## src/rtl/axis_row_shifter.sv

```systemverilog
// axis_row_shifter: takes one wide input beat of IN_WORDS words and emits
// kernel_h_1+1 output beats of CONV_UNITS words. Each one moves one word
// further along the input. Input beats are counted into channel groups, and
// the last output beat of each group carries tlast.
//
// Handshake: an AXI-Stream transfer happens on a rising aclk edge where both
// tvalid and tready are high. tvalid never depends on tready. tdata, tlast and
// tuser stay stable while tvalid is high and tready is low.
//
// Optional feature: define AXIS_ROW_SHIFTER_TUSER_EN to add the m_axis_tuser
// port. It carries {first-output-beat-of-group, shift index}.
module axis_row_shifter #(
    parameter int DATA_WIDTH          = 16,
    parameter int CONV_UNITS          = 8,
    parameter int KERNEL_H_MAX        = 3,
    parameter int CH_IN_COUNTER_WIDTH = 10,
    localparam int IN_WORDS           = CONV_UNITS + KERNEL_H_MAX - 1,
    localparam int KH_W               = (KERNEL_H_MAX > 1) ? $clog2(KERNEL_H_MAX) : 1
) (
    input  logic                              aclk,
    input  logic                              areset,
    input  logic [KH_W-1:0]                   kernel_h_1,
    input  logic [CH_IN_COUNTER_WIDTH-1:0]    im_channels_in_1,
    input  logic [DATA_WIDTH*IN_WORDS-1:0]    s_axis_tdata,
    input  logic                              s_axis_tvalid,
    output logic                              s_axis_tready,
    output logic [DATA_WIDTH*CONV_UNITS-1:0]  m_axis_tdata,
    output logic                              m_axis_tvalid,
    input  logic                              m_axis_tready,
    output logic                              m_axis_tlast
`ifdef AXIS_ROW_SHIFTER_TUSER_EN
    ,
    output logic [KH_W:0]                     m_axis_tuser
`endif
);

    localparam logic [KH_W-1:0] KH_MAX_1 = KH_W'(KERNEL_H_MAX - 1);

    typedef enum logic {
        IDLE  = 1'b0,
        SHIFT = 1'b1
    } state_t;

    state_t                           state, state_n;
    logic [KH_W-1:0]                  sh, sh_n;
    logic [KH_W-1:0]                  kh_lat, kh_lat_n;
    logic [CH_IN_COUNTER_WIDTH-1:0]   ch_lat, ch_lat_n;
    logic [CH_IN_COUNTER_WIDTH-1:0]   ch_cnt, ch_cnt_n;
    logic [DATA_WIDTH*IN_WORDS-1:0]   data_q, data_n;
    logic                             s_ready_c;
    logic                             accept;
    logic                             out_hs;
    logic                             last_shift;
    logic                             group_end;

    // State register. Reset drops any held beat and any partial group.
    always_ff @(posedge aclk) begin
        if (areset) begin
            state  <= IDLE;
            sh     <= '0;
            kh_lat <= KH_MAX_1;
            ch_lat <= '0;
            ch_cnt <= '0;
            data_q <= '0;
        end else begin
            state  <= state_n;
            sh     <= sh_n;
            kh_lat <= kh_lat_n;
            ch_lat <= ch_lat_n;
            ch_cnt <= ch_cnt_n;
            data_q <= data_n;
        end
    end

    // Next-state logic: shift on each output handshake. On the last shift,
    // either reload from the input (no bubble) or fall back to IDLE.
    always_comb begin
        state_n    = state;
        sh_n       = sh;
        kh_lat_n   = kh_lat;
        ch_lat_n   = ch_lat;
        ch_cnt_n   = ch_cnt;
        data_n     = data_q;
        s_ready_c  = 1'b0;
        last_shift = (sh == kh_lat);
        out_hs     = (state == SHIFT) && m_axis_tready;

        case (state)
            IDLE: begin
                s_ready_c = 1'b1;
            end
            SHIFT: begin
                s_ready_c = m_axis_tready && last_shift;
                if (out_hs) begin
                    if (!last_shift) begin
                        sh_n   = sh + KH_W'(1);
                        data_n = data_q >> DATA_WIDTH;
                    end else begin
                        ch_cnt_n = (ch_cnt == ch_lat) ? '0 : ch_cnt + CH_IN_COUNTER_WIDTH'(1);
                        state_n  = IDLE;
                        sh_n     = '0;
                    end
                end
            end
            default: begin
                state_n = IDLE;
            end
        endcase

        accept = s_ready_c && s_axis_tvalid;
        if (accept) begin
            state_n = SHIFT;
            sh_n    = '0;
            data_n  = s_axis_tdata;
            // The count already reflects any group end in this same cycle,
            // so a count of zero here marks the first beat of a new group.
            if (ch_cnt_n == '0) begin
                kh_lat_n = (kernel_h_1 > KH_MAX_1) ? KH_MAX_1 : kernel_h_1;
                ch_lat_n = im_channels_in_1;
            end
        end
    end

    assign group_end     = (ch_cnt == ch_lat);
    assign s_axis_tready = s_ready_c && !areset;
    assign m_axis_tvalid = (state == SHIFT);
    assign m_axis_tdata  = data_q[DATA_WIDTH*CONV_UNITS-1:0];
    assign m_axis_tlast  = (state == SHIFT) && (sh == kh_lat) && group_end;

`ifdef AXIS_ROW_SHIFTER_TUSER_EN
    assign m_axis_tuser = (state == SHIFT) ? {(ch_cnt == '0) && (sh == '0), sh} : '0;
`endif

endmodule
```

## config.mk

```make
export PLATFORM = ihp-sg13g2
export DESIGN_NAME = axis_row_shifter
export DESIGN_NICKNAME = d
export VERILOG_FILES = /design/src/rtl/axis_row_shifter.sv
export SDC_FILE = /design/constraint.sdc
export NUM_CORES = 1
export LEC_CHECK = 0
export ABC_CLOCK_PERIOD_IN_PS = 1700
export BUFFER_PORTS_ARGS = -buffer_cell sg13g2_buf_2
export CORE_AREA = 22 22 218 221
export CTS_CLUSTER_DIAMETER = 120
export CTS_CLUSTER_SIZE = 7
export DETAILED_ROUTE_END_ITERATION = 10
export DIE_AREA = 0 0 240 243
export PLACE_DENSITY = 0.83
export RECOVER_POWER = 100
export SLEW_MARGIN = 20
export SYNTH_ARGS = -nofsm -noshare
export SYNTH_HDL_FRONTEND = slang
export SYNTH_SLANG_ARGS = --single-unit
```

## constraint.sdc

```tcl
create_clock -name aclk -period 1.7 [get_ports aclk]
set_clock_uncertainty 0.15 [all_clocks]
set_input_delay 0.085 -clock aclk [delete_from_list [all_inputs] [get_ports aclk]]
set_output_delay 0.085 -clock aclk [all_outputs]
set_load 0.03 [all_outputs]
```

## ihp-sg13g2_excerpts/config.mk

```make
# Some lines of ihp-sg13g2/config.mk
# The design's config.mk overrides what is set with ?=.
export DONT_USE_CELLS += \
sg13g2_lgcp_1 \
sg13g2_sighold \
sg13g2_slgcp_1 \
sg13g2_dfrbp_2
export MIN_ROUTING_LAYER    ?= Metal2
export MAX_ROUTING_LAYER    ?= Metal5
```

## ihp-sg13g2_excerpts/tech.lef

```lef
# Some lines of ihp-sg13g2/lef/sg13g2_tech.lef
LAYER Metal1
  TYPE ROUTING ;
  DIRECTION HORIZONTAL ;
  PITCH 0.42 ;
  WIDTH 0.16 ;
END Metal1
LAYER Metal2
  TYPE ROUTING ;
  DIRECTION VERTICAL ;
  PITCH 0.48 ;
  WIDTH 0.20 ;
END Metal2
LAYER Metal3
  TYPE ROUTING ;
  DIRECTION HORIZONTAL ;
  PITCH 0.42 ;
  WIDTH 0.20 ;
END Metal3
LAYER Metal4
  TYPE ROUTING ;
  DIRECTION VERTICAL ;
  PITCH 0.48 ;
  WIDTH 0.20 ;
END Metal4
LAYER Metal5
  TYPE ROUTING ;
  DIRECTION HORIZONTAL ;
  PITCH 0.42 ;
  WIDTH 0.20 ;
END Metal5
# Some lines of ihp-sg13g2/lef/sg13g2_stdcell.lef
SITE CoreSite
  CLASS CORE ;
  SIZE 0.48 BY 3.78 ;
END CoreSite
```

## ihp-sg13g2_excerpts/setRC.tcl

```tcl
# Some lines of ihp-sg13g2/setRC.tcl
# Resistance in kohm and capacitance in pF, per um of wire. Final timing uses extracted values instead.
set_layer_rc -layer Metal2 -resistance 2.53519E-03 -capacitance 1.69121E-04
set_layer_rc -layer Metal3 -resistance 1.54329E-03 -capacitance 1.82832E-04
set_layer_rc -layer Metal4 -resistance 6.31424E-04 -capacitance 1.66454E-04
set_layer_rc -layer Metal5 -resistance 6.84051E-04 -capacitance 8.57431E-05
set_wire_rc -signal -resistance 2.07259E-03 -capacitance 1.73072E-04
set_wire_rc -clock -resistance 2.48603E-03 -capacitance 1.44812E-04
```

## ihp-sg13g2_excerpts/cells.lib

```liberty
/* An excerpt, not the whole library; the values are those that the flow read. It holds, for a
   selection of cell families, the type with the most total area after synthesis (run 1). Some cells
   of the worst setup path after synthesis (run 1) are included. Delay tables are given for some
   arcs of that path, cut to the rows and columns near its slews and loads. Of an arc's conditions,
   only those that set its delay on the path are kept. The other tables are samples, cut to their
   first index points. Other cells, attributes and tables are omitted. */
/* ihp-sg13g2/lib/sg13g2_stdcell_typ_1p20V_25C.lib */
library (sg13g2_stdcell_typ_1p20V_25C) {
  delay_model : table_lookup;
  capacitive_load_unit (1,pf);
  leakage_power_unit : "1pW";
  time_unit : "1ns";
  voltage_unit : "1V";
  nom_temperature : 25;
  nom_voltage : 1.2;
  operating_conditions (sg13g2_stdcell_typ_1p20V_25C) {
    process : 1;
    temperature : 25;
    voltage : 1.2;
  }
  lu_table_template (TIMING_DELAY_7x7ds1) {
    variable_1 : input_net_transition;
    variable_2 : total_output_net_capacitance;
  }
  power_lut_template (passive_POWER_7x1ds1) {
    variable_1 : input_transition_time;
  }
  cell (sg13g2_a21oi_1) {
    area : 9.072;
    cell_leakage_power : 114.477;
    pin (Y) {
      direction : "output";
      function : "!((A1*A2)+B1)";
    }
    pin (A1) {
      direction : "input";
      capacitance : 0.00301392;
    }
    pin (A2) {
      direction : "input";
      capacitance : 0.00304949;
    }
    pin (B1) {
      direction : "input";
      capacitance : 0.00287829;
    }
  }
  cell (sg13g2_a221oi_1) {
    area : 14.5152;
    pin (Y) {
      direction : "output";
      function : "!((A1*A2)+(B1*B2)+C1)";
      timing () {
        related_pin : "A2";
        timing_sense : negative_unate;
        timing_type : combinational;
        when : "(A1 * B1 * !B2 * !C1)";
        cell_rise (TIMING_DELAY_7x7ds1) {
          index_1 ("0.0186, 0.0966, 0.174");
          index_2 ("0.001, 0.0234, 0.039");
          values ( \
            "0.118621, 0.318279, 0.455509", \
            "0.148888, 0.349803, 0.48724", \
            "0.16945, 0.373222, 0.510878" \
          );
        }
      }
    }
    pin (A1) {
      direction : "input";
      capacitance : 0.00296655;
    }
    pin (A2) {
      direction : "input";
      capacitance : 0.00300247;
    }
    pin (B1) {
      direction : "input";
      capacitance : 0.00292453;
    }
    pin (B2) {
      direction : "input";
      capacitance : 0.00302059;
    }
    pin (C1) {
      direction : "input";
      capacitance : 0.0028559;
    }
  }
  cell (sg13g2_and3_1) {
    area : 12.7008;
    pin (X) {
      direction : "output";
      function : "(A*B*C)";
      timing () {
        related_pin : "B";
        timing_sense : positive_unate;
        timing_type : combinational;
        cell_rise (TIMING_DELAY_7x7ds1) {
          index_1 ("0.0186, 0.0966, 0.174");
          index_2 ("0.001, 0.0234, 0.039");
          values ( \
            "0.0991048, 0.174572, 0.218677", \
            "0.129781, 0.205969, 0.250111", \
            "0.152556, 0.230409, 0.27465" \
          );
        }
      }
    }
    pin (A) {
      direction : "input";
      capacitance : 0.00253572;
    }
    pin (B) {
      direction : "input";
      capacitance : 0.00251441;
    }
    pin (C) {
      direction : "input";
      capacitance : 0.00252248;
    }
  }
  cell (sg13g2_buf_1) {
    area : 7.2576;
    cell_leakage_power : 110.317;
    pin (X) {
      direction : "output";
      function : "A";
    }
    pin (A) {
      direction : "input";
      capacitance : 0.00226339;
    }
  }
  cell (sg13g2_dfrbpq_1) {
    area : 48.9888;
    cell_leakage_power : 510.516;
    pin (Q) {
      direction : "output";
      function : "IQ";
      timing () {
        related_pin : "CLK";
        timing_sense : non_unate;
        timing_type : rising_edge;
        cell_rise (TIMING_DELAY_7x7ds1) {
          index_1 ("0.0186, 0.0966, 0.174");
          index_2 ("0.0234, 0.039, 0.0648");
          values ( \
            "0.221556, 0.264872, 0.336742", \
            "0.259702, 0.303134, 0.374646", \
            "0.28525, 0.328671, 0.400172" \
          );
        }
      }
    }
    pin (CLK) {
      direction : "input";
      capacitance : 0.00276968;
      internal_power () {
        rise_power (passive_POWER_7x1ds1) {
          index_1 ("0.0186, 0.0966");
          values ( \
            "0.0110468, 0.0106605" \
          );
        }
      }
    }
    pin (D) {
      direction : "input";
      capacitance : 0.00141962;
    }
    pin (RESET_B) {
      direction : "input";
      capacitance : 0.00508666;
    }
    ff (IQ,IQN) {
      clear : "RESET_B'";
      clocked_on : "CLK";
      next_state : "D";
    }
  }
  cell (sg13g2_mux2_1) {
    area : 18.144;
    pin (X) {
      direction : "output";
      function : "(!S*A0)+(S*A1)";
      timing () {
        related_pin : "S";
        timing_sense : negative_unate;
        timing_type : combinational;
        when : "(A0 * !A1)";
        cell_fall (TIMING_DELAY_7x7ds1) {
          index_1 ("0.0186, 0.0966");
          index_2 ("0.001, 0.0234");
          values ( \
            "0.138607, 0.204684", \
            "0.171992, 0.237997" \
          );
        }
      }
    }
    pin (A0) {
      direction : "input";
      capacitance : 0.00278055;
    }
    pin (A1) {
      direction : "input";
      capacitance : 0.00288461;
    }
    pin (S) {
      direction : "input";
      capacitance : 0.00505031;
    }
  }
  cell (sg13g2_nand2_1) {
    area : 7.2576;
    cell_leakage_power : 81.2456;
    pin (Y) {
      direction : "output";
      function : "!(A*B)";
    }
    pin (A) {
      direction : "input";
      capacitance : 0.00288593;
    }
    pin (B) {
      direction : "input";
      capacitance : 0.00297812;
    }
  }
  cell (sg13g2_nor2b_1) {
    area : 9.072;
    cell_leakage_power : 130.258;
    pin (Y) {
      direction : "output";
      function : "!(A+!B_N)";
    }
    pin (A) {
      direction : "input";
      capacitance : 0.00292348;
    }
    pin (B_N) {
      direction : "input";
      capacitance : 0.00226593;
    }
  }
  cell (sg13g2_o21ai_1) {
    area : 9.072;
    pin (Y) {
      direction : "output";
      function : "!((A1+A2)*B1)";
      timing () {
        related_pin : "A1";
        timing_sense : negative_unate;
        timing_type : combinational;
        cell_fall (TIMING_DELAY_7x7ds1) {
          index_1 ("0.0186, 0.0966");
          index_2 ("0.001, 0.0234");
          values ( \
            "0.0463427, 0.141384", \
            "0.0732122, 0.176555" \
          );
        }
      }
    }
    pin (A1) {
      direction : "input";
      capacitance : 0.00337155;
    }
    pin (A2) {
      direction : "input";
      capacitance : 0.0033406;
    }
    pin (B1) {
      direction : "input";
      capacitance : 0.00320963;
    }
  }
}
```

# The excerpt's cells in the synthesized netlist (run 1)
synth_cell_usage:
  columns: ["lib_cell", "n", "area_um2"]
  rows:
  - ["dfrbpq_1", 185, 9062.9]
  - ["buf_1", 204, 1480.6]
  - ["a21oi_1", 139, 1261.0]
  - ["nand2_1", 139, 1008.8]
  - ["nor2b_1", 53, 480.8]
  - ["a221oi_1", 33, 479.0]
  - ["mux2_1", 11, 199.6]
  - ["o21ai_1", 6, 54.4]
  - ["and3_1", 2, 25.4]
  - ["types not in the excerpt (24)", 287, 3011.3]
  - ["total", 1059, 17063.8]

# Cell delays on the worst setup path before layout (run 1)
# Ideal clock, no wire load.
synth_launch:
  path_kind: "reg2reg"
  launch_clock_arrival_ns: 0.0000
synth_path_arcs:
  columns: ["lib_cell", "pins", "edge_in_out", "input_slew_ns", "load_cap_pF", "cell_delay_ns"]
  rows:
  - ["dfrbpq_1", "CLK->Q", "rise->rise", 0.0000, 0.0387, 0.2549]
  - ["buf_8", "A->X", "rise->rise", 0.1644, 0.0192, 0.1226]
  - ["and2_1", "A->X", "rise->rise", 0.0301, 0.0027, 0.0762]
  - ["buf_2", "A->X", "rise->rise", 0.0256, 0.0111, 0.0749]
  - ["and4_1", "A->X", "rise->rise", 0.0348, 0.0087, 0.1486]
  - ["buf_8", "A->X", "rise->rise", 0.0627, 0.0258, 0.0870]
  - ["and3_1", "B->X", "rise->rise", 0.0283, 0.0035, 0.1112]
  - ["o21ai_1", "A1->Y", "rise->fall", 0.0352, 0.0030, 0.0605]
  - ["a221oi_1", "A2->Y", "fall->rise", 0.0461, 0.0189, 0.2891]
  - ["buf_8", "A->X", "rise->rise", 0.3013, 0.0510, 0.1688]
  - ["mux2_1", "S->X", "rise->fall", 0.0500, 0.0014, 0.1533]
synth_path_end:
  arrival_time_ns: 1.5472
  required_time_ns: 1.4282
  setup_slack_ns: -0.1190

==> metrics.md, run 1 <==
| Metric | Value |
|---|---|
| Tap cells | `0` |
| DR vias | `10371` |
| DR WL/cell | `31.2 um` |
| Initial drt markers | `963` |
| First-pass GRT wire length | `79100 um` |
| Core area | `38500 um^2` |
| Peak VDD IR | `7.56 mV` |
| Placed instance count | `1499` |
| Final setup viols | `3` |
| Status | `complete, but fails checks` |
| # DRC | `0` |
| Fin Hold WS | `0.0104 ns` |
| Initial antenna violation count | `0` |
| CP Class | `register to register` |
| Worst Tran Pin Value | `0.264 ns` |
| Fin worst setup slack | `-0.0196 ns` |
| Nets | `1910` |
| Static Leak | `1.04 uW` |
| IO Port Bufs | `306` |
| Number of routed nets with antenna violations | `0` |
| Root buf cell | `buf_8` |
| Crit path DAT | `1.82 ns` |
| Vias in the first global route | `10135` |
| Grt total ovfl | `0` |
| PnR Total Power | `12100 uW` |
| Clock slew at the register clock pins of the worst setup and hold paths | `0.03 ns` |
| Post-DR vias/cell | `5.96` |
| Failing checks | `max-fanout violations, negative setup slack` |
| Worst min path class | `input port to register` |
| Synth area leaders | `dfrbpq_1, buf_1, a21oi_1` |
| Sequential area share after synthesis | `0.531` |
| I/O pin cnt | `307` |
| Final Critical Period | `1.72 ns` |
| Netlist cell types | `33` |
| Avg Cell Area, Syn | `16.1 um^2` |
| CTS H-tree lvls | `5` |
| Total wire length | `54300 um` |
| Period utilization | `1.01` |
| RD Place Congestion | `0.623` |
| Synthesized instance count | `1059` |
| FP Rows | `52` |
| Final Max Tran Viols | `0` |
| Relative slew slack | `0.895` |
| Filler Cell Count | `1812` |
| Synth-to-Final Area Change | `48.0%` |
| #FFs+latches synth | `185` |
| CP max FO | `8` |
| Share of cells above drive strength 1 | `0.165` |
| Yosys warns | `1` |
| CTS tree | `done` |
| Most frequent cell after synthesis | `buf_1` |
| Yosys top cell area share | `0.531` |
| Pins over their fanout limit | `1` |
| Clk buf depth | `3` |
| Crit path capture type | `register` |
| MaxCap Viol Count | `0` |
| Die Y | `243 um` |
| F_max | `0.582 GHz` |
| Total CTS buffers | `49` |
| Leading area contributor after synthesis | `dfrbpq_1` |
| # diodes | `0` |
| DIE WIDTH | `240 um` |
| Largest net degree at the start of global routing | `17` |
| Clock Latency Late Sink | `0.37 ns` |
| Most common library cells after synthesis | `buf_1, dfrbpq_1, a21oi_1, nand2_1, a22oi_1` |
| Worst setup SP type | `register` |
| Top_reg_cell synth | `dfrbpq_1` |
| Power per cell area | `480 nW/um^2` |
| Drt first pass iters | `8` |
| Final Hold Fails | `0` |
| GRT Total Usage | `0.121` |
| Initial Util | `0.443` |
| HPWL Detailed | `37600 um` |
| Req. time, crit path | `1.80 ns` |
| Clk sink count | `185` |
| Final Non-Filler Cells | `1740` |
| Die area | `58300 um^2` |
| Cell Area, Synth | `17100 um^2` |
| RSZ-0062 raised after global routing | `true` |
## layout make-up
class                      count  area, um^2  share of cell area
sequential                   185        9070               0.359
timing repair buffer         663        7060               0.280
multi-input combinational    647        6220               0.246
clock buffer                  50        1510              0.0598
tie                          185        1340              0.0532
clock inverter                 7        38.1             0.00151
inverter                       3        16.3            0.000646
## sequential cells by signal, indices dropped and copies added (netlist names)
signal         count
ch_lat            10
m_axis_tvalid      1
kh_lat             2
data_q           160
sh                 2
ch_cnt            10
## through the flow
step	TNS [ns]	util	cell area, um^2	setup WS [ns]
global route	-4.13	0.656	25300	-0.156
finish	-0.0477	0.656	25300	-0.0196
global placement	0	0.543	20900	0.0400
detailed placement	-0.0646	0.543	20900	-0.0272
CTS	-0.00186	0.659	25400	-0.00186
floorplan	-0.360	-	18400	-0.0360
## critical path, stage by stage, from the launching register on
cell      delay [ns]
dfrbpq_1        0.19
xnor2_1         0.18
nand4_1         0.15
buf_4           0.12
o21ai_1         0.13
o21ai_1         0.08
a221oi_1        0.19
buf_2           0.15
buf_8           0.10
mux2_2          0.17
## cells by family (layout without fill, tap and decap cells)
| kind of cell | Yosys count | in the layout | synth area share |
|---|---|---|---|
| flops | 185 | 185 | 0.531 |
| simple gates | 323 | 323 | 0.155 |
| buf+inv | 226 | 723 | 0.105 |
| other cells | 1 | 185 | 0.000425 |
| compound gates | 290 | 290 | 0.176 |
| xor+xnor | 21 | 21 | 0.0179 |
| mux | 13 | 13 | 0.0140 |
## layer usage
metal   GRT usage  vias to the layer above  wire length, um
Metal1          -                     4921                -
Metal5          0                        -               47
Metal2      0.324                     4837            28200
Metal4     0.0137                        9             4590
Metal3      0.168                      604            21400
## final timing paths
| path | cells after the start | end | slack, ns | startpoint |
|---|---|---|---|---|
| setup / recovery | 9 | ch_lat[9] | -0.02 | kh_lat[1] |
| hold / removal | 5 | data_q[0] | 0.01 | s_axis_tvalid |
| setup reg to reg | 9 | ch_lat[9] | -0.02 | kh_lat[1] |
| hold reg to reg | 2 | data_q[141] | 0.16 | data_q[141] |
## repair_timing
| action | CTS | global route |
|---|---|---|
| resized for setup | 3 | 20 |
| pin swaps | 6 | 5 |
| setup buffers | 1 | 6 |
| hold buffers | 177 | 0 |
| endpoints found under the hold margin | 176 | 0 |
| endpoints found under the setup margin | 6 | 117 |
## power by group
group          internal (uW)  total (uW)  switching (uW)
clock network           2810        4230            1420
registers               6220        6370             145
logic                    693        1530             837
## cells in the final DEF, fill, tap and decap left out
| master | n |
|---|---|
| buf_1 | 260 |
| buf_2 | 205 |
| tiehi | 185 |
| dfrbpq_1 | 183 |
| dlygate4sd3_1 | 177 |
| nand2_1 | 139 |
| a21oi_1 | 138 |
| a22oi_1 | 112 |
| nor2b_1 | 53 |
| nor2_1 | 46 |
| buf_8 | 42 |
| nor3_1 | 34 |
| a221oi_1 | 33 |
| nand3_1 | 23 |
| buf_16 | 17 |
| xnor2_1 | 12 |
| buf_4 | 12 |
| mux2_1 | 11 |
| inv_1 | 10 |
| xor2_1 | 9 |
| and2_1 | 6 |
| o21ai_1 | 6 |
| nand2b_1 | 4 |
| nand4_1 | 3 |
| nor4_1 | 3 |
| nor3_2 | 2 |
| and3_1 | 2 |
| or2_1 | 2 |
| mux2_2 | 2 |
| dfrbpq_2 | 2 |
| nand2_2 | 1 |
| nor4_2 | 1 |
| a21oi_2 | 1 |
| nor2_2 | 1 |
| and4_1 | 1 |
| and4_2 | 1 |
| or3_1 | 1 |
No activity file was read; power rests on OpenSTA's default activity.
==> run 2, diff against run 1 <==
CORE_AREA = 18 18 208 211   (was 22 22 218 221)
DIE_AREA = 0 0 226 229   (was 0 0 240 243)
PLACE_DENSITY = 0.87   (was 0.83)
==> run 2 against run 1 <==
  * The run still ends with max-fanout violations, negative setup slack unresolved
  * Clock power hardly changed
  * Core utilization grew 5.0 points
  * Global-route usage rose by 2.1 points
  * Maximum frequency grew 0.56%
  * Routed wire length up 4.2%
  * Die area is 11% lower
  * Setup slack better by 0.0095 ns
  * First-iteration DRC count decreased by 7.7%
  * Critical path depth fell by 1
  * Sequential share of layout area barely moved
  * Combinational power about the same
  * Flip-flop and latch count stayed put
==> metrics.md, run 2 (synthesized netlist as in run 1, its figures left out) <==
| Metric | Value |
|---|---|
| Status | `complete, but fails checks` |
| Failing checks | `max-fanout violations, negative setup slack` |
| RSZ-0062 raised after global routing | `true` |
| Final Critical Period | `1.71 ns (-0.00955 ns)` |
| Number of routed nets with antenna violations | `0 (unchanged)` |
| DIE WIDTH | `226 um (-5.8%)` |
| RD Place Congestion | `0.563 (-9.6%)` |
| Post-route cell area | `25300 um^2 (+0.13%)` |
| Peak VDD IR | `10.8 mV (+42%)` |
| Hold Crit Start | `s_axis_tdata[144]` |
| First-pass GRT wire length | `81900 um (+3.6%)` |
| Biggest register | `data_q` |
| CTS tree | `done` |
| DR vias | `10729 (+3.5%)` |
| Final Hold Fails | `0 (unchanged)` |
| Clock slew at the register clock pins of the worst setup and hold paths | `0.03 ns (about the same)` |
| Initial drt markers | `889 (-7.7%)` |
| Fin Hold WS | `0.132 ns (+0.122 ns)` |
| Most frequent cells in the layout | `buf_1, buf_2, tiehi, dlygate4sd3_1, dfrbpq_1` |
| Max FFs per register | `160 (unchanged)` |
| Grt total ovfl | `0 (unchanged)` |
| HPWL Detailed | `36300 um (-3.4%)` |
| CP Launch Point | `ch_cnt[3]` |
| Die area | `51800 um^2 (-11%)` |
| Synth-to-Final Area Change | `48.2%` |
| Power per cell area | `482 nW/um^2 (+0.38%)` |
| Total wire length | `56600 um (+4.2%)` |
| CP max FO | `8 (unchanged)` |
| Nets | `1905 (-0.26%)` |
| Worst Tran Pin Value | `0.249 ns (-0.0147 ns)` |
| Final Max Tran Viols | `0 (unchanged)` |
| DR top layer | `Metal5` |
| Share of cells above drive strength 1 | `0.175 (+0.0103)` |
| Biggest regs | `data_q: 160 flops, ch_cnt: 10 flops, ch_lat: 10 flops` |
| Metal4 WL | `6490 um (+41%)` |
| F_max | `0.585 GHz (+0.56%)` |
| Crit path DAT | `1.81 ns (about the same)` |
| Clock Latency Late Sink | `0.38 ns (about the same)` |
| Period utilization | `1.01 (-0.00562)` |
| Final setup viols | `2 (-1)` |
| Root buf cell | `buf_8` |
| Worst min path class | `input port to register` |
| Final core utilization | `0.706 (+0.0496)` |
| Largest net degree at the start of global routing | `17 (unchanged)` |
| Post-DR vias/cell | `6.18 (+3.8%)` |
| Die Y | `229 um (-5.8%)` |
| Pins over their fanout limit | `1 (unchanged)` |
| Detail Route Metal3 WL | `21400 um (+0.13%)` |
| Worst setup SP type | `register` |
| Filler Cell Count | `1564 (-14%)` |
| Metal2 wire length | `28600 um (+1.2%)` |
| # diodes | `0 (unchanged)` |
| # DRC | `0 (unchanged)` |
| FP Rows | `50 (-3.8%)` |
| Post-DP Area | `20900 um^2 (-0.15%)` |
| Vias in the first global route | `10305 (+1.7%)` |
| Req. time, crit path | `1.80 ns (about the same)` |
| MaxCap Viol Count | `0 (unchanged)` |
| Drt first pass iters | `5 (-3)` |
| Flop2flop setup slack | `-0.01 ns (about the same)` |
| Relative slew slack | `0.901 (+0.00587)` |
| Commonest non-fill, non-tap cell in the layout | `buf_1` |
| Static Leak | `0.882 uW (-15%)` |
| Core area | `35800 um^2 (-6.9%)` |
| Total CTS buffers | `49 (unchanged)` |
| I/O pin cnt | `307 (unchanged)` |
| Initial antenna violation count | `0 (unchanged)` |
| Clk buf depth | `3 (unchanged)` |
| Initial Util | `0.476 (+0.0329)` |
| DR WL/cell | `32.6 um (+4.5%)` |
| GRT Total Usage | `0.142 (+0.0207)` |
| Fin worst setup slack | `-0.0100 ns (+0.00955 ns)` |
| CP Class | `register to register` |
| IO Port Bufs | `306 (unchanged)` |
| CTS H-tree lvls | `5 (unchanged)` |
| R2r startpoint | `ch_cnt[3]` |
| Clk sink count | `185 (unchanged)` |
| Crit path capture type | `register` |
| Tap cells | `0 (unchanged)` |
## run 2: changes by cell type in the layout (fill, tap and decap cells not counted), sizes merged
cell	delta
buf	-5
## run 2: final cells by class
cell class                 instances  area (um^2)  area share
tie                              185         1340      0.0531
timing repair buffer             658         7060       0.279
inverter                           3         16.3    0.000646
multi-input combinational        647         6250       0.247
clock buffer                      50         1510      0.0598
clock inverter                     7         38.1     0.00151
sequential                       185         9080       0.359
## run 2: stage by stage
stage | total power (uW) | instances | setup WS, ns | setup TNS, ns
2_1_floorplan | 7120 | 1243 | -0.0360 | -0.360
3_3_place_gp | 7610 | 1493 | -0.00217 | -0.00332
3_5_place_dp | 7640 | 1494 | -0.0972 | -1.09
4_1_cts | 12100 | 1730 | 0.00425 | 0
5_1_grt | 12500 | 1735 | -0.100 | -0.835
6_report | 12200 | 1735 | -0.0100 | -0.0197
## run 2: where the power goes
group | internal, uW | total, uW | switching (uW)
sequential | 6220 | 6370 | 149
combinational | 698 | 1560 | 857
clock | 2810 | 4260 | 1450
total | 9730 | 12200 | 2450
## run 2: repair_timing
action                                 CTS  global route
gates resized for setup                  5            35
pin swaps                                5            15
setup buffers                            2             5
hold buffers                           177             0
setup endpoints to repair               21            66
endpoints found under the hold margin  179             0
cloned                                   0             0
## run 2: per-layer routing
metal   GRT usage  up-vias
Metal5          0        -
Metal1          -     4911
Metal3      0.185      739
Metal2      0.384     5064
Metal4     0.0255       15
## run 2: critical path: stages (launching register included)
cell and delay, ns:
dfrbpq_2 0.23, xnor2_1 0.11, nand4_1 0.19, buf_1 0.13, nor4_2 0.12, nor4_1 0.10, a221oi_1 0.17, buf_4 0.20
mux2_2 0.19
## run 2: worst paths after layout
check                              endpoint  depth (start not counted)
worst max register to register    ch_lat[9]                          8
worst min-delay path            data_q[144]                          4
worst min register to register  data_q[151]                          2
worst max-delay path              ch_lat[9]                          8
==> run 3, diff against run 2 <==
PLACE_DENSITY = 0.78   (was 0.87)
SETUP_SLACK_MARGIN = 0.3   (was not set)
==> run 3 against run 2 <==
  * Combinational power grew 47%
  * Count of clock-buffer cells in the layout shrank 1
  * Critical endpoint is now ch_cnt[3]
  * The run still ends with max-fanout violations, negative setup slack unresolved
  * Flip-flop and latch count is the same
  * Setup slack lost 0.12 ns
  * Largest cell class is now non-clock buffers
  * Hold slack lost 0.017 ns
  * First-iteration DRC count grew 57%
  * Die area is the same
==> metrics.md, run 3 (synthesized netlist as in run 1, its figures left out) <==
| Metric | Value |
|---|---|
| DIE WIDTH | `226 um (unchanged)` |
| Crit path capture type | `register` |
| MaxCap Viol Count | `0 (unchanged)` |
| Clk sink count | `185 (unchanged)` |
| Total CTS buffers | `49 (unchanged)` |
| CP Launch Point | `ch_cnt[2]` |
| Hold Path Depth | `7 (+3)` |
| Pins over their fanout limit | `1 (unchanged)` |
| CTS H-tree lvls | `5 (unchanged)` |
| IO Port Bufs | `306 (unchanged)` |
| Worst min path class | `input port to register` |
| Req. time, crit path | `1.80 ns (about the same)` |
| Most frequent cells in the layout | `buf_1, buf_2, tiehi, dlygate4sd3_1, dfrbpq_1` |
| Reg2reg path depth | `16 (+8)` |
| Status | `complete, but fails checks` |
| Final core utilization | `0.815 (+0.109)` |
| # DRC | `0 (unchanged)` |
| HPWL Detailed | `36000 um (-0.89%)` |
| F_max | `0.547 GHz (-6.5%)` |
| CP Class | `register to register` |
| Fin worst setup slack | `-0.128 ns (-0.118 ns)` |
| Flop2flop setup slack | `-0.13 ns (-0.12 ns)` |
| Number of routed nets with antenna violations | `0 (unchanged)` |
| Reg2reg end | `ch_cnt[3]` |
| Post-route cell area | `29200 um^2 (+16%)` |
| GRT Total Usage | `0.136 (-0.00582)` |
| Initial antenna violation count | `0 (unchanged)` |
| Die area | `51800 um^2 (unchanged)` |
| Period utilization | `1.08 (+0.0696)` |
| Largest net degree at the start of global routing | `17 (unchanged)` |
| Root buf cell | `buf_8` |
| Failing checks | `max-fanout violations, negative setup slack` |
| First-pass GRT wire length | `79400 um (-3.0%)` |
| Synth-to-Final Area Change | `71.2%` |
| Core area | `35800 um^2 (unchanged)` |
| Final setup viols | `15 (+13)` |
| Vias in the first global route | `10350 (+0.44%)` |
| Setup TNS | `-1.52 ns (-1.50 ns)` |
| Nets | `1961 (+2.9%)` |
| Peak VDD IR | `13.2 mV (+23%)` |
| R2r startpoint | `ch_cnt[2]` |
| Static Leak | `0.765 uW (-13%)` |
| Worst setup SP type | `register` |
| Initial Util | `0.476 (unchanged)` |
| Worst Tran Pin Value | `0.285 ns (+0.0360 ns)` |
| Total wire length | `66900 um (+18%)` |
| Grt total ovfl | `0 (unchanged)` |
| Post-DP Area | `20900 um^2 (about the same)` |
| Initial drt markers | `1395 (+57%)` |
| DR WL/cell | `37.4 um (+15%)` |
| RD Place Congestion | `0.549 (-2.5%)` |
| Final Hold Fails | `0 (unchanged)` |
| CTS tree | `done` |
| I/O pin cnt | `307 (unchanged)` |
| Final Critical Period | `1.83 ns (+0.118 ns)` |
| Power per cell area | `446 nW/um^2 (-7.4%)` |
| Clock slew at the register clock pins of the worst setup and hold paths | `0.03 ns (about the same)` |
| Biggest regs | `data_q: 160 flops, ch_cnt: 10 flops, ch_lat: 10 flops` |
| RSZ-0062 raised after global routing | `true` |
| Share of cells above drive strength 1 | `0.357 (+0.182)` |
| Max FFs per register | `160 (unchanged)` |
| Tap cells | `0 (unchanged)` |
| Commonest non-fill, non-tap cell in the layout | `buf_1` |
| Hold Crit Start | `m_axis_tready` |
| Relative slew slack | `0.886 (-0.0144)` |
| Crit path DAT | `1.93 ns (+0.12 ns)` |
| FP Rows | `50 (unchanged)` |
| PnR Total Power | `13000 uW (+7.0%)` |
| DR vias | `11698 (+9.0%)` |
| CP max FO | `3 (-5)` |
| Post-DR vias/cell | `6.54 (+5.7%)` |
| Multi-input gate area | `7440 um^2 (+19%)` |
| Filler Cell Count | `1155 (-26%)` |
| Clk buf depth | `3 (unchanged)` |
| Drt first pass iters | `5 (unchanged)` |
| Clock Latency Late Sink | `0.38 ns (about the same)` |
| Hold Crit Endpoint | `ch_cnt[3]` |
| Biggest register | `data_q` |
| # diodes | `0 (unchanged)` |
| Final Max Tran Viols | `0 (unchanged)` |
| Die Y | `229 um (unchanged)` |
| Sequential Area | `9090 um^2 (about the same)` |
[run 3: where the power goes]
| group | internal (uW) | switching (uW) | total, uW |
|---|---|---|---|
| sequential | 6220 | 173 | 6390 |
| combinational | 1180 | 1110 | 2290 |
| clock | 2810 | 1540 | 4340 |
| total | 10200 | 2820 | 13000 |
[run 3: area by class of cell]
type / count / share of cell area
Multi-Input combinational cell: 647 / 0.255
Inverter: 3 / 0.000559
Clock buffer: 49 / 0.0515
Sequential cell: 185 / 0.311
Timing Repair Buffer: 714 / 0.335
Clock inverter: 7 / 0.00130
Tie cell: 185 / 0.0460
[run 3: repair_timing]
| item | 4_1_cts | 5_1_grt |
|---|---|---|
| pin swaps | 12 | 122 |
| setup buffers | 19 | 42 |
| hold endpoints to repair | 177 | 0 |
| hold buffers | 178 | 0 |
| gates cloned | 0 | 0 |
| endpoints found under the setup margin | 177 | 187 |
| resized for setup | 27 | 490 |
[run 3: stage by stage]
step / setup slack [ns] / std cells / hold slack (ns)
floorplan: -0.0360 / 1243 / 0.0408
global placement: 0.0142 / 1493 / 0.106
detailed placement: 0.0123 / 1495 / 0.108
CTS: 0.0428 / 1748 / 0.0120
global route: -0.233 / 1790 / 0.0966
finish: -0.128 / 1790 / 0.115
[run 3: worst max-delay path by stage]
stage,slack [ns],to,cells after the start
floorplan,-0.04,ch_lat[0],10
global placement,0.01,kh_lat[1],8
detailed placement,0.01,kh_lat[1],9
CTS,0.04,m_axis_tlast,8
global route,-0.23,ch_cnt[3],15
finish,-0.13,ch_cnt[3],16
[run 3: routing by layer]
| layer | wire length [um] | GRT usage |
|---|---|---|
| Metal2 | 34000 | 0.370 |
| Metal3 | 24300 | 0.181 |
| Metal4 | 8510 | 0.0181 |
| Metal5 | 59 | 0 |
[run 3: critical path: stages (launching register included)]
cell and delay, ns:
dfrbpq_2 0.20, buf_8 0.07, xnor2_1 0.09, nand4_1 0.18, buf_2 0.13, nor3_2 0.12, buf_1 0.11, buf_1 0.07
buf_1 0.07, buf_1 0.07, buf_1 0.06, buf_1 0.06, buf_2 0.09, buf_8 0.08, nor3_1 0.04, a21oi_1 0.08
nor2_1 0.04
